==> src/rtl/sprite_fetch_if.sv <==
// Bundle of the command, RAM and pixel-stream signals around the sprite fetcher.
// master is the fetcher's view; slave is the view of whatever surrounds it.
interface sprite_fetch_if #(
  parameter int DATA_WIDTH = 8,
  parameter int ADDR_WIDTH = 16,
  parameter int DIM_WIDTH  = 8
);
  logic                  cmd_valid;
  logic                  cmd_ready;
  logic [ADDR_WIDTH-1:0] cmd_base;
  logic [DIM_WIDTH-1:0]  cmd_width;
  logic [DIM_WIDTH-1:0]  cmd_height;
  logic [ADDR_WIDTH-1:0] cmd_stride;

  logic                  sram_en;
  logic                  sram_we;
  logic [ADDR_WIDTH-1:0] sram_addr;
  logic [DATA_WIDTH-1:0] sram_data_i;
  logic [DATA_WIDTH-1:0] sram_data_o;

  logic                  pix_valid;
  logic                  pix_ready;
  logic [DATA_WIDTH-1:0] pix_data;
  logic                  pix_last;

  logic                  busy;
  logic                  done;

  modport master (
    input  cmd_valid, cmd_base, cmd_width, cmd_height, cmd_stride,
    output cmd_ready,
    output sram_en, sram_we, sram_addr, sram_data_i,
    input  sram_data_o,
    output pix_valid, pix_data, pix_last,
    input  pix_ready,
    output busy, done
  );

  modport slave (
    output cmd_valid, cmd_base, cmd_width, cmd_height, cmd_stride,
    input  cmd_ready,
    input  sram_en, sram_we, sram_addr, sram_data_i,
    output sram_data_o,
    input  pix_valid, pix_data, pix_last,
    output pix_ready,
    input  busy, done
  );
endinterface

==> src/rtl/sprite_fetch.sv <==
// Rectangle fetcher: walks a strided rectangle in a 1-cycle-latency block RAM
// and streams the pixels in raster order through a 2-entry skid FIFO.
//
// state | meaning
// IDLE  | waiting for a command, cmd_ready high
// FETCH | issuing reads while fewer than two words are owed downstream
// DRAIN | all reads issued, waiting for the last pixel to be taken
// DONE  | one-cycle completion pulse
module sprite_fetch #(
  parameter int DATA_WIDTH = 8,
  parameter int ADDR_WIDTH = 16,
  parameter int DIM_WIDTH  = 8
) (
  input logic            clk,
  input logic            reset,
  sprite_fetch_if.master bus
);

  typedef enum logic [1:0] {
    S_IDLE  = 2'd0,
    S_FETCH = 2'd1,
    S_DRAIN = 2'd2,
    S_DONE  = 2'd3
  } state_t;

  state_t                state_q, state_d;
  logic [DIM_WIDTH-1:0]  width_q, width_d;
  logic [DIM_WIDTH-1:0]  height_q, height_d;
  logic [DIM_WIDTH-1:0]  col_q, col_d;
  logic [DIM_WIDTH-1:0]  row_q, row_d;
  logic [ADDR_WIDTH-1:0] stride_q, stride_d;
  logic [ADDR_WIDTH-1:0] row_addr_q, row_addr_d;
  logic                  inflight_q, inflight_d;
  logic                  inflight_last_q, inflight_last_d;
  logic [DATA_WIDTH-1:0] fifo_data_q [2];
  logic [DATA_WIDTH-1:0] fifo_data_d [2];
  logic                  fifo_last_q [2];
  logic                  fifo_last_d [2];
  logic                  wr_ptr_q, wr_ptr_d;
  logic                  rd_ptr_q, rd_ptr_d;
  logic [1:0]            count_q, count_d;

  logic                  push;
  logic                  pop;
  logic                  issue;
  logic                  row_end;
  logic                  last_addr;
  logic [2:0]            owed;

  // Words owed = stored + in flight, minus the one leaving this cycle.
  assign push      = inflight_q;
  assign pop       = (count_q != 2'd0) && bus.pix_ready;
  assign owed      = 3'(count_q) + 3'(inflight_q) - 3'(pop);
  assign row_end   = (col_q == width_q - DIM_WIDTH'(1));
  assign last_addr = row_end && (row_q == height_q - DIM_WIDTH'(1));
  assign issue     = (state_q == S_FETCH) && (owed < 3'd2);

  always_comb begin
    state_d         = state_q;
    width_d         = width_q;
    height_d        = height_q;
    col_d           = col_q;
    row_d           = row_q;
    stride_d        = stride_q;
    row_addr_d      = row_addr_q;
    fifo_data_d     = fifo_data_q;
    fifo_last_d     = fifo_last_q;
    wr_ptr_d        = wr_ptr_q;
    rd_ptr_d        = rd_ptr_q;
    inflight_d      = issue;
    inflight_last_d = issue && last_addr;
    count_d         = count_q + 2'(push) - 2'(pop);

    case (state_q)
      S_IDLE: begin
        if (bus.cmd_valid) begin
          width_d    = bus.cmd_width;
          height_d   = bus.cmd_height;
          stride_d   = bus.cmd_stride;
          row_addr_d = bus.cmd_base;
          col_d      = '0;
          row_d      = '0;
          if ((bus.cmd_width == '0) || (bus.cmd_height == '0)) begin
            state_d = S_DONE;
          end else begin
            state_d = S_FETCH;
          end
        end
      end
      S_FETCH: begin
        if (issue) begin
          if (row_end) begin
            col_d      = '0;
            row_d      = row_q + DIM_WIDTH'(1);
            row_addr_d = row_addr_q + stride_q;
          end else begin
            col_d = col_q + DIM_WIDTH'(1);
          end
          if (last_addr) begin
            state_d = S_DRAIN;
          end
        end
      end
      S_DRAIN: begin
        // The tagged final word being taken means nothing else is owed.
        if (pop && fifo_last_q[rd_ptr_q]) begin
          state_d = S_DONE;
        end
      end
      S_DONE: begin
        state_d = S_IDLE;
      end
      default: begin
        state_d = S_IDLE;
      end
    endcase

    if (push) begin
      fifo_data_d[wr_ptr_q] = bus.sram_data_o;
      fifo_last_d[wr_ptr_q] = inflight_last_q;
      wr_ptr_d              = ~wr_ptr_q;
    end
    if (pop) begin
      rd_ptr_d = ~rd_ptr_q;
    end
  end

  always_ff @(posedge clk) begin
    if (reset) begin
      state_q         <= S_IDLE;
      width_q         <= '0;
      height_q        <= '0;
      col_q           <= '0;
      row_q           <= '0;
      stride_q        <= '0;
      row_addr_q      <= '0;
      inflight_q      <= 1'b0;
      inflight_last_q <= 1'b0;
      fifo_data_q     <= '{default: '0};
      fifo_last_q     <= '{default: 1'b0};
      wr_ptr_q        <= 1'b0;
      rd_ptr_q        <= 1'b0;
      count_q         <= 2'd0;
    end else begin
      state_q         <= state_d;
      width_q         <= width_d;
      height_q        <= height_d;
      col_q           <= col_d;
      row_q           <= row_d;
      stride_q        <= stride_d;
      row_addr_q      <= row_addr_d;
      inflight_q      <= inflight_d;
      inflight_last_q <= inflight_last_d;
      fifo_data_q     <= fifo_data_d;
      fifo_last_q     <= fifo_last_d;
      wr_ptr_q        <= wr_ptr_d;
      rd_ptr_q        <= rd_ptr_d;
      count_q         <= count_d;
    end
  end

  assign bus.cmd_ready   = (state_q == S_IDLE);
  assign bus.sram_en     = issue;
  assign bus.sram_we     = 1'b0;
  assign bus.sram_addr   = issue ? (row_addr_q + ADDR_WIDTH'(col_q)) : '0;
  assign bus.sram_data_i = '0;
  assign bus.pix_valid   = (count_q != 2'd0);
  assign bus.pix_data    = (count_q != 2'd0) ? fifo_data_q[rd_ptr_q] : '0;
  assign bus.pix_last    = (count_q != 2'd0) && fifo_last_q[rd_ptr_q];
  assign bus.busy        = (state_q != S_IDLE);
  assign bus.done        = (state_q == S_DONE);

  a_no_overflow: assert property (@(posedge clk) disable iff (reset)
    !(push && !pop && (count_q == 2'd2)));

endmodule
==> src/flat_wrapper.sv <==
// flat-port wrapper written by rule: the top's interface ports become plain ports
module sprite_fetch_flat 
#(
  parameter int DATA_WIDTH = 8,
  parameter int ADDR_WIDTH = 16,
  parameter int DIM_WIDTH  = 8
)
  (clk, reset, bus_cmd_valid, bus_cmd_base, bus_cmd_width, bus_cmd_height, bus_cmd_stride, bus_cmd_ready, bus_sram_en, bus_sram_we, bus_sram_addr, bus_sram_data_i, bus_sram_data_o, bus_pix_valid, bus_pix_data, bus_pix_last, bus_pix_ready, bus_busy, bus_done);
  sprite_fetch_if #(.DATA_WIDTH(DATA_WIDTH), .ADDR_WIDTH(ADDR_WIDTH), .DIM_WIDTH(DIM_WIDTH)) bus_i ();
  input logic clk;
  input logic reset;
  input wire logic [$bits(bus_i.cmd_valid)-1:0] bus_cmd_valid;
  input wire logic [$bits(bus_i.cmd_base)-1:0] bus_cmd_base;
  input wire logic [$bits(bus_i.cmd_width)-1:0] bus_cmd_width;
  input wire logic [$bits(bus_i.cmd_height)-1:0] bus_cmd_height;
  input wire logic [$bits(bus_i.cmd_stride)-1:0] bus_cmd_stride;
  output wire logic [$bits(bus_i.cmd_ready)-1:0] bus_cmd_ready;
  output wire logic [$bits(bus_i.sram_en)-1:0] bus_sram_en;
  output wire logic [$bits(bus_i.sram_we)-1:0] bus_sram_we;
  output wire logic [$bits(bus_i.sram_addr)-1:0] bus_sram_addr;
  output wire logic [$bits(bus_i.sram_data_i)-1:0] bus_sram_data_i;
  input wire logic [$bits(bus_i.sram_data_o)-1:0] bus_sram_data_o;
  output wire logic [$bits(bus_i.pix_valid)-1:0] bus_pix_valid;
  output wire logic [$bits(bus_i.pix_data)-1:0] bus_pix_data;
  output wire logic [$bits(bus_i.pix_last)-1:0] bus_pix_last;
  input wire logic [$bits(bus_i.pix_ready)-1:0] bus_pix_ready;
  output wire logic [$bits(bus_i.busy)-1:0] bus_busy;
  output wire logic [$bits(bus_i.done)-1:0] bus_done;
  assign bus_i.cmd_valid = bus_cmd_valid;
  assign bus_i.cmd_base = bus_cmd_base;
  assign bus_i.cmd_width = bus_cmd_width;
  assign bus_i.cmd_height = bus_cmd_height;
  assign bus_i.cmd_stride = bus_cmd_stride;
  assign bus_cmd_ready = bus_i.cmd_ready;
  assign bus_sram_en = bus_i.sram_en;
  assign bus_sram_we = bus_i.sram_we;
  assign bus_sram_addr = bus_i.sram_addr;
  assign bus_sram_data_i = bus_i.sram_data_i;
  assign bus_i.sram_data_o = bus_sram_data_o;
  assign bus_pix_valid = bus_i.pix_valid;
  assign bus_pix_data = bus_i.pix_data;
  assign bus_pix_last = bus_i.pix_last;
  assign bus_i.pix_ready = bus_pix_ready;
  assign bus_busy = bus_i.busy;
  assign bus_done = bus_i.done;
  sprite_fetch #(.DATA_WIDTH(DATA_WIDTH), .ADDR_WIDTH(ADDR_WIDTH), .DIM_WIDTH(DIM_WIDTH)) u_core (.clk(clk), .reset(reset), .bus(bus_i));
endmodule
==> config.mk <==
export PLATFORM = ihp-sg13g2
export DESIGN_NAME = sprite_fetch_flat
export DESIGN_NICKNAME = d
export VERILOG_FILES = /design/src/rtl/sprite_fetch_if.sv /design/src/rtl/sprite_fetch.sv /design/src/flat_wrapper.sv
export SDC_FILE = /design/constraint.sdc
export NUM_CORES = 1
export LEC_CHECK = 0
export BUFFER_PORTS_ARGS = -buffer_cell sg13g2_buf_4
export CAP_MARGIN = 5
export CELL_PAD_IN_SITES_DETAIL_PLACEMENT = 0
export CELL_PAD_IN_SITES_GLOBAL_PLACEMENT = 1
export CORE_MARGIN = 22
export CORE_UTILIZATION = 49
export DETAILED_ROUTE_END_ITERATION = 8
export GPL_TIMING_DRIVEN = 0
export PLACE_DENSITY = 0.95
export SYNTH_ARGS = -nofsm -noshare
export SYNTH_HDL_FRONTEND = slang
export SYNTH_SLANG_ARGS = --single-unit
==> constraint.sdc <==
create_clock -name clk -period 4.3 [get_ports clk]
set_input_delay 0.645 -clock clk [delete_from_list [all_inputs] [get_ports clk]]
set_output_delay 0.645 -clock clk [all_outputs]
set_load 0.1 [all_outputs]
After elaboration in Yosys (flattened, before gate mapping)
Index checks and enable logic that the tools add are counted.

Equality and inequality tests: 10. Bitwise logic cells: 4. Add/sub/neg operators: 10. Order comparisons: 4. Reductions and logical operators: 18. Multiplexer cells: 31.

Operators by type and width (number): 2-to-1 mux 8 bit (10); 2-to-1 mux 16 bit (4); case mux 16 bit (2 select lines) (1); case mux 8 bit (2 select lines) (2); adder 16 bit (1); adder 16 x 8 -> 16 bit (1); adder 8 x 1 -> 8 bit, second input constant (2); bitwise mux 16 bit (1); equality test 8 bit (2); zero test 8 bit (2); subtractor 8 x 1 -> 8 bit, second input constant (2); 2-to-1 mux 2 bit (5); demux 8 bit (select 1 bit) (1); != test 2 x 1 -> 1 bit, second input constant (4); case mux 2 bit (4 select lines) (1); AND reduction 4 bit (2); logical AND 1 bit (7); nonzero test 2 bit (3); equality test 2 bit, second input constant (2); greater-or-equal comparator 2 bit, second input constant (2); 2-to-1 mux 1 bit (4); inverter 1 -> 2 bit (2); adder 2 x 1 -> 3 bit (1); less-than comparator 3 x 2 -> 1 bit, second input constant (1); other kinds (13) (14).

Output and inout port bits: 39. Logic and storage cells: 93. Bits in registers: 90. Bits of input ports: 60.

Logic depth before layout (Yosys ltp)
Gate-level depths: netlist (run 1).

Depth in word-level cells: 7. Depth in mapped cells: 14. Depth with buffers taken out: 11.

Worst setup path after synthesis (run 1)
No wires, ideal clock.

Kind: reg-to-output. From: register u_core.row_addr_q[0]. To: output port bus_sram_addr[8]. Arrival: 2118 ps. Setup slack: 1537 ps. Stages on the path, launching flop included: 12. Buffers on the path: 2. Path through: dfrbpq_1 -> buf_8 -> a22oi_1 -> nor3_1 -> nor3_1 -> o21ai_1 -> a221oi_1 -> o21ai_1 -> a21oi_1 -> nor2b_1 -> buf_2 -> nor3_1.

Cells in the longest elaborated chain, start to end: 2.

Ends and longest elaborated chain: start: declaration (line sprite_fetch.sv:32) `logic [ADDR_WIDTH-1:0] row_addr_q, row_addr_d;`; start signal: assignment (line sprite_fetch.sv:151) `row_addr_q <= row_addr_d;`; adder 16 x 8 -> 16 bit (line sprite_fetch.sv:165) `assign bus.sram_addr = issue ? (row_addr_q + ADDR_WIDTH'(col_q)) : '0;`; 2-to-1 mux 16 bit (line sprite_fetch.sv:165); end: declaration (line flat_wrapper.sv:20) `output wire logic [$bits(bus_i.sram_addr)-1:0] bus_sram_addr;`.

Every way passes these cells.

Worst setup path in the final report (run 1)
From: register u_core.row_addr_q[0]. To: output port bus_sram_addr[15].

The elaborated chain is that of the path after synthesis.

==> key figures, run 1 <==
Timing
  – Final Hold Vio Count: 0
  – Worst setup slack after layout: 1370 ps
  – Fin Setup TNS: 0 ps
  – RSZ-0062 raised after global routing: no
  – Max-fanout violation count: 1
  – Final worst path period share: 68.2%
  – Worst-case headroom to the max-slew limit: 86.6%
  – Time the final worst path needs with I/O delays and setup: 2930 ps
  – Max Freq: 341 MHz
  – Transition time at the pin with the least slew margin: 335 ps
  – Number of endpoints failing setup at the final stage: 0
  – Max-slew violations: 0
  – Setup skew after layout: 3.61 ps

Clock network
  – Inserted Clock Buffers: 17
  – # hold bufs at CTS: 0
  – Clock network latency to the later pin of the worst-skew pair: about 300 ps
  – Deepest level of the CTS H-tree: 4
  – Maximum buffer depth of the clock tree: 2
  – Setup fix buffers added after clock tree synthesis: 0
  – Clock-pin slew on the worst setup and hold paths: 30 ps
  – Root Driver: buf_8
  – CTS tree: done
  – Clock Sink Count: 90
  – Post-CTS Resized: 0

Critical path
  – Type of the setup path with the least slack: reg -> out
  – Category of cells accounting for the largest share of critical-path delay: compound AO/OA/AOI/OAI gates
  – Slowest CP cell: dfrbpq_1
  – Worst Setup End Kind: primary output
  – Peak per-stage delay on the critical path: roughly 200 ps
  – Critical path, cell by cell: buf_8 > a22oi_1 > nor3_1 > nor3_1 > o21ai_1 > a221oi_1 > o21ai_1 > a21oi_1 > nor2b_1 > buf_2 > nand4_1 > xnor2_1 > nor2_1 > buf_4
  – Data required time at the worst endpoint: 3650 ps
  – CP startpoint kind: flip-flop
  – Critical path arrival: ~2300 ps
  – Worst path buffer plus inverter count: 3
  – Largest driver fanout on the critical path: 8

Yosys
  – Avg Inst Size Synth: around 14 sq um
  – Synthesized cell area: between 0.01 and 0.015 sq mm
  – Synth top area share: 38.3%
  – Number of distinct library cell variants in the gate-level netlist after synthesis: 37
  – Cell type with the largest total area after synthesis: dfrbpq_1
  – Fraction of the yosys area taken by sequential cells: 38.3%
  – Most used flip-flop cell after synthesis: dfrbpq_1
  – Synthesis warning total: 1
  – Cell with the most instances after synthesis: nand2_1
  – Synth area leaders: dfrbpq_1 (38%), nand2_1 (9.0%), a21oi_1 (7.7%)
  – Number of instances in the synthesized netlist: between 800 and 900
  – FF+latch count, synth: 90
  – Synth top cells by count: nand2_1 (143), a21oi_1 (98), dfrbpq_1 (90)

Global route
  – Number of global-route vias before repair: ~6200
  – Global-route wire length before repair: ~40000 um
  – Overall Global Routing Usage: under 10%
  – Largest net degree at the start of global routing: 17
  – Number of antenna violations at the first check in global routing: 0
  – Leftover overflow at the end of global routing: 0

Finish
  – Fraction of layout instances using a drive strength above 1: 13.4%
  – Final standard cell area without fillers: roughly 0.015 sq mm
  – Area growth, synth to finish: 26.9%
  – Core utilization of the finished layout: a little over three fifths
  – Final layout net count: 1149
  – Ant diodes: 0

Place
  – Final HPWL from detailed placement: 20700 um
  – DP Area: 0.0138 sq mm
  – Global placer's final weighted congestion: 0.527
  – Number of buffers inserted by port buffering: 88
  – Post-placement setup slack: ~1500 ps

Pwr
  – Leakage power summed over all cells: 606 nW
  – Power spent charging and discharging nets: 0.000582 W
  – Switching part of the total power: 22.9%
  – Flop pwr share: 48.1%
  – Worst supply voltage drop on vdd: 0.00521 V
  – Share of power burned in the clock network: 32.3%
  – Power density normalized to cell area: 174 mW/mm^2
  – Logic gate share of total power: about a fifth
  – Int Pwr: approximately 0.0020 W

Job
  – Maximum Capacitance Violations: 0

Die
  – Number of top-level pins: between 90 and 100
  – Horizontal extent of the die: between 150 and 200 um
  – Total number of tap cells: 0
  – Die Ht: between 150 and 200 um
  – Initial cell density of the core: roughly half
  – Standard-cell rows: 40
  – Core Region: between 0.02 and 0.025 sq mm
  – Full die area: roughly 0.039 sq mm

Run status
  – Violations in the final reports: max-fanout violations
  – Outcome: finished, violations left

Route
  – Total via count in the routed design: around 6100
  – Overall routed net length: 25400 um
  – Post-DR wirelength/cell: around 23 um
  – Post-DR vias/cell: roughly 5.6
  – Drt first-iter violations: 323
  – Number of nets still failing antenna checks after routing: 0
  – DR DRC count: 0
  – Pre-Repair DR Iteration Count: 5

Min path
  – Hold Path Class: reg -> reg
[metal layers]
metal	share of wire [%]	global-route usage, %	vias to the layer above	wire length [um]
Metal1	-	-	3297	-
Metal2	54	22.4	2709	13600
Metal3	44	14.1	117	11100
Metal4	2.6	0.0115	5	648
Metal5	0.20	0	-	51
[layout make-up]
cell class,instances,area (sq um)
timing repair buffer,134,1610
clock inverter,6,32.7
fill,1281,8480
inverter,24,131
tie,99,719
sequential,90,4410
buffer,83,920
multi-input combinational,640,6030
clock buffer,17,749
[tightest hold or removal path, delay by kind of cell, from the launching register on]
family | cells | cell delay [ps]
flip-flops | 1 | 180
AO/OA/AOI/OAI | 1 | 50
AND/OR/NAND/NOR | 1 | 40
[through the flow]
stage | power (W) | cells | hold slack (ps)
finish | 0.00254 | 1093 | 296
detailed placement | 0.00172 | 1070 | 285
global route | 0.00263 | 1093 | 310
floorplan | 0.00158 | 936 | 268
global placement | 0.00170 | 1024 | 283
CTS | 0.00255 | 1093 | 286
[final timing paths]
path / from / end / slack [ps] / depth (start not counted)
setup reg to reg: u_core.width_q[0] / u_core.row_addr_q[8] / 2100 / 14
setup / recovery: u_core.row_addr_q[0] / bus_sram_addr[15] / 1370 / 14
hold reg to reg: u_core.fifo_last_q[0] / u_core.fifo_last_q[0] / 300 / 2
hold / removal: u_core.fifo_last_q[0] / u_core.fifo_last_q[0] / 300 / 2
[power groups by stage]
stage	Combinational [W]	Clock, W	Sequential [W]
finish	0.000498	0.000822	0.00122
global route	0.000542	0.000866	0.00123
CTS	0.000494	0.000837	0.00122
detailed placement	0.000491	0	0.00123
global placement	0.000468	0	0.00123
floorplan	0.000350	0	0.00123
[state kept, by name, summed over array words and instances, names as in the netlist]
register	count
u_core.row_q	8
u_core.stride_q	16
u_core.inflight_q	1
u_core.fifo_data_q	16
u_core.height_q	8
u_core.inflight_last_q	1
u_core.count_q	2
u_core.col_q	8
u_core.state_q	2
u_core.width_q	8
u_core.fifo_last_q	2
u_core.wr_ptr_q	1
u_core.row_addr_q	16
u_core.rd_ptr_q	1
[cells in the final DEF, fill, tap and decap left out, drive strengths merged]
cell type / count
dfrbpq: 90
buf: 234
inv: 30
nand3b: 2
or2: 6
nand2: 143
and2: 17
or3: 6
xnor2: 28
nand4: 7
xor2: 22
nor2b: 23
nand2b: 25
nor2: 87
and3: 6
mux2: 3
nand3: 8
a22oi: 26
a221oi: 11
or4: 2
and4: 1
tielo: 9
a21o: 18
nor3: 24
o21ai: 59
a21oi: 103
nor4: 13
tiehi: 90
[cells by family (layout without fill, tap and decap cells)]
kind of cell / count (synthesis) / after routing / synth area share (%)
AND/OR/NAND/NOR: 370 / 370 / 26.7
other: 2 / 99 / 0.126
XOR/XNOR: 50 / 50 / 6.31
AO/OA/AOI/OAI: 217 / 217 / 18.8
flip-flops: 90 / 90 / 38.3
buffers and inverters: 107 / 264 / 9.14
multiplexers: 3 / 3 / 0.489
Note: power is estimated with default switching activity, not from simulation.
==> run 2: changes to the inputs <==
--- a/config.mk
+++ b/config.mk
@@ -10,10 +10,10 @@
 export CELL_PAD_IN_SITES_DETAIL_PLACEMENT = 0
 export CELL_PAD_IN_SITES_GLOBAL_PLACEMENT = 1
 export CORE_MARGIN = 22
-export CORE_UTILIZATION = 49
+export CORE_UTILIZATION = 45
 export DETAILED_ROUTE_END_ITERATION = 8
 export GPL_TIMING_DRIVEN = 0
-export PLACE_DENSITY = 0.95
+export PLACE_DENSITY = 0.93
 export SYNTH_ARGS = -nofsm -noshare
 export SYNTH_HDL_FRONTEND = slang
 export SYNTH_SLANG_ARGS = --single-unit
==> constraint.sdc (replaced) <==
create_clock -name clk -period 2.89 [get_ports clk]
set_input_delay 0.4335 -clock clk [delete_from_list [all_inputs] [get_ports clk]]
set_output_delay 0.4335 -clock clk [all_outputs]
set_load 0.1 [all_outputs]
==> key figures, run 2 (synthesis gave the netlist of run 1 again) <==
Run status
  – Outcome: finished, violations left
  – Violations in the final reports: max-fanout violations

Route
  – DR DRC count: 0 (unchanged)
  – Overall routed net length: 26200 um (+3.1%)
  – Pre-Repair DR Iteration Count: 4 (-1)
  – Number of nets still failing antenna checks after routing: 0 (unchanged)
  – Drt first-iter violations: 307 (-5.0%)
  – Total via count in the routed design: 6147 (+0.31%)
  – Post-DR vias/cell: 5.62 (+0.22%)
  – Post-DR wirelength/cell: 23.9 um (+3.0%)

Critical path
  – Largest driver fanout on the critical path: 8 (unchanged)
  – Critical path, cell by cell: buf_8 > a22oi_1 > nor3_2 > nor3_1 > o21ai_1 > a221oi_1 > o21ai_1 > a21oi_1 > nor2b_1 > buf_2 > nand4_1 > xor2_1 > nor2_1 > buf_4
  – Type of the setup path with the least slack: reg -> out
  – Data required time at the worst endpoint: 2460 ps (-1190 ps)
  – CP startpoint kind: flip-flop
  – Critical path arrival: 2230 ps (-60 ps)
  – Worst Setup End Kind: primary output
  – Most common cell type on the critical path: o21ai_1
  – Peak per-stage delay on the critical path: 200 ps (about the same)
  – Slowest CP cell: dfrbpq_1

Global route
  – Number of antenna violations at the first check in global routing: 0 (unchanged)
  – Overall Global Routing Usage: 8.47% (-0.45 points)
  – Largest net degree at the start of global routing: 17 (unchanged)
  – Leftover overflow at the end of global routing: 0 (unchanged)
  – GR Metal2 Demand/Resource: 21.5% (-0.91 points)
  – Global-route Metal4 utilization: 0.192% (+0.18 points)
  – GR Util Metal3: 13.1% (-1.0 points)
  – GRT Max-Usage Layer: Metal2
  – Number of global-route vias before repair: 6176 (-0.96%)
  – Global-route wire length before repair: 40400 um (+0.95%)

Die
  – Total number of tap cells: 0 (unchanged)
  – Full die area: 0.0416 sq mm (+6.9%)
  – Die Ht: 204 um (+3.4%)
  – Standard-cell rows: 42 (+5.0%)
  – Core Region: 0.0253 sq mm (+9.6%)
  – Number of top-level pins: 99 (unchanged)
  – Horizontal extent of the die: 204 um (+3.4%)
  – Initial cell density of the core: 45.5% (-4.4 points)

Place
  – Global placer's final weighted congestion: 0.531 (+0.59%)
  – Number of buffers inserted by port buffering: 88 (unchanged)
  – DP Area: 0.0138 sq mm (unchanged)
  – Final HPWL from detailed placement: 21200 um (+2.4%)

Clock network
  – Inserted Clock Buffers: 17 (unchanged)
  – Clock-pin slew on the worst setup and hold paths: 30 ps (about the same)
  – # hold bufs at CTS: 0 (unchanged)
  – Maximum buffer depth of the clock tree: 2 (unchanged)
  – Clock Sink Count: 90 (unchanged)
  – Deepest level of the CTS H-tree: 4 (unchanged)
  – Clock network latency to the later pin of the worst-skew pair: 300 ps (about the same)
  – Root Driver: buf_8
  – CTS tree: done

Pwr
  – Worst supply voltage drop on vdd: 0.00418 V (-20%)
  – Power density normalized to cell area: 260 mW/mm^2 (+49%)
  – Overall Power: 0.00379 W (+49%)
  – Leakage power summed over all cells: 746 nW (+23%)

Timing
  – Final Hold Vio Count: 0 (unchanged)
  – Setup skew after layout: 10.5 ps (+6.93 ps)
  – Max Freq: 375 MHz
  – Time the final worst path needs with I/O delays and setup: 2670 ps
  – Number of endpoints failing setup at the final stage: 0 (unchanged)
  – Max-fanout violation count: 1 (unchanged)
  – Max-slew violations: 0 (unchanged)
  – Final worst path period share: 92.3%
  – Transition time at the pin with the least slew margin: 340 ps (+4.80 ps)
  – Worst-case headroom to the max-slew limit: 86.4% (-0.19 points)

Finish
  – Commonest cells after routing, fill and taps aside: nand2_1 (143), buf_1 (100), buf_4 (99)
  – Ant diodes: 0 (unchanged)
  – Commonest non-fill, non-tap cell in the layout: nand2_1
  – Biggest registers after layout: u_core.fifo_data_q (16), u_core.row_addr_q (16), u_core.stride_q (16)
  – Area growth, synth to finish: 27.1%
  – Final standard cell area without fillers: 0.0146 sq mm (+0.10%)
  – Final layout net count: 1150 (+0.087%)
  – Fraction of layout instances using a drive strength above 1: 13.5% (+0.079 points)

Job
  – Maximum Capacitance Violations: 0 (unchanged)

Min path
  – Hold Path Class: reg -> reg
-- run 2: changes by cell type in the layout (fill, tap and decap cells not counted), sizes merged --
cell | previous run | this run
buf | 234 | 235
-- run 2: critical path, delay by kind of cell (launching register included) --
family                    cells  cell delay (ps)
AOI/OAI and AO/OA             5              660
xor gates and xnor gates      1              130
and+or+nand+nor               5              540
buffers and inverters         3              410
DFF                           1              200
-- run 2: final cells by class --
| cell class | count | area [sq um] |
|---|---|---|
| buffer | 83 | 920 |
| clock buffer | 17 | 749 |
| clock inverter | 6 | 32.7 |
| fill | 1450 | 10700 |
| inverter | 24 | 131 |
| multi-input combinational | 640 | 6030 |
| sequential | 90 | 4410 |
| tie | 99 | 719 |
| timing repair buffer | 135 | 1620 |
-- run 2: path summary, 6_finish.rpt --
path | from | to | slack (ps) | depth (start not counted)
hold / removal | u_core.fifo_data_q[15] | u_core.fifo_data_q[15] | 300 | 2
setup / recovery | u_core.row_addr_q[0] | bus_sram_addr[14] | 220 | 14
setup reg to reg | u_core.width_q[0] | u_core.row_addr_q[11] | 680 | 15
hold reg to reg | u_core.fifo_data_q[15] | u_core.fifo_data_q[15] | 300 | 2
-- run 2: stage by stage --
stage	hold WS, ps	cells	util (%)	setup TNS [ps]	worst slack, ps
after floorplan	268	936	-	0	338
after global placement	283	1024	53.3	0	541
after detailed placement	288	1070	54.6	0	420
after CTS	280	1093	57.7	0	88.5
after global routing	270	1094	57.8	-23.1	-23.1
final	296	1094	57.8	0	223
-- run 2: routing by layer --
layer   vias to the layer above  wire length (um)
Metal1                     3303                 -
Metal2                     2682             13900
Metal3                      160             11200
Metal4                        2              1070
Metal5                        -                11
-- run 2: power by group --
group	switching [W]	internal, W
clock network	0.000397	0.000835
registers	0.0000327	0.00179
logic	0.000447	0.000295
total	0.000877	0.00292
-- run 2: repair_timing --
| item | 4_1_cts | 5_1_grt |
|---|---|---|
| setup buffers | 0 | 1 |
| resized for setup | 0 | 1 |
| setup endpoints to repair | 0 | 6 |
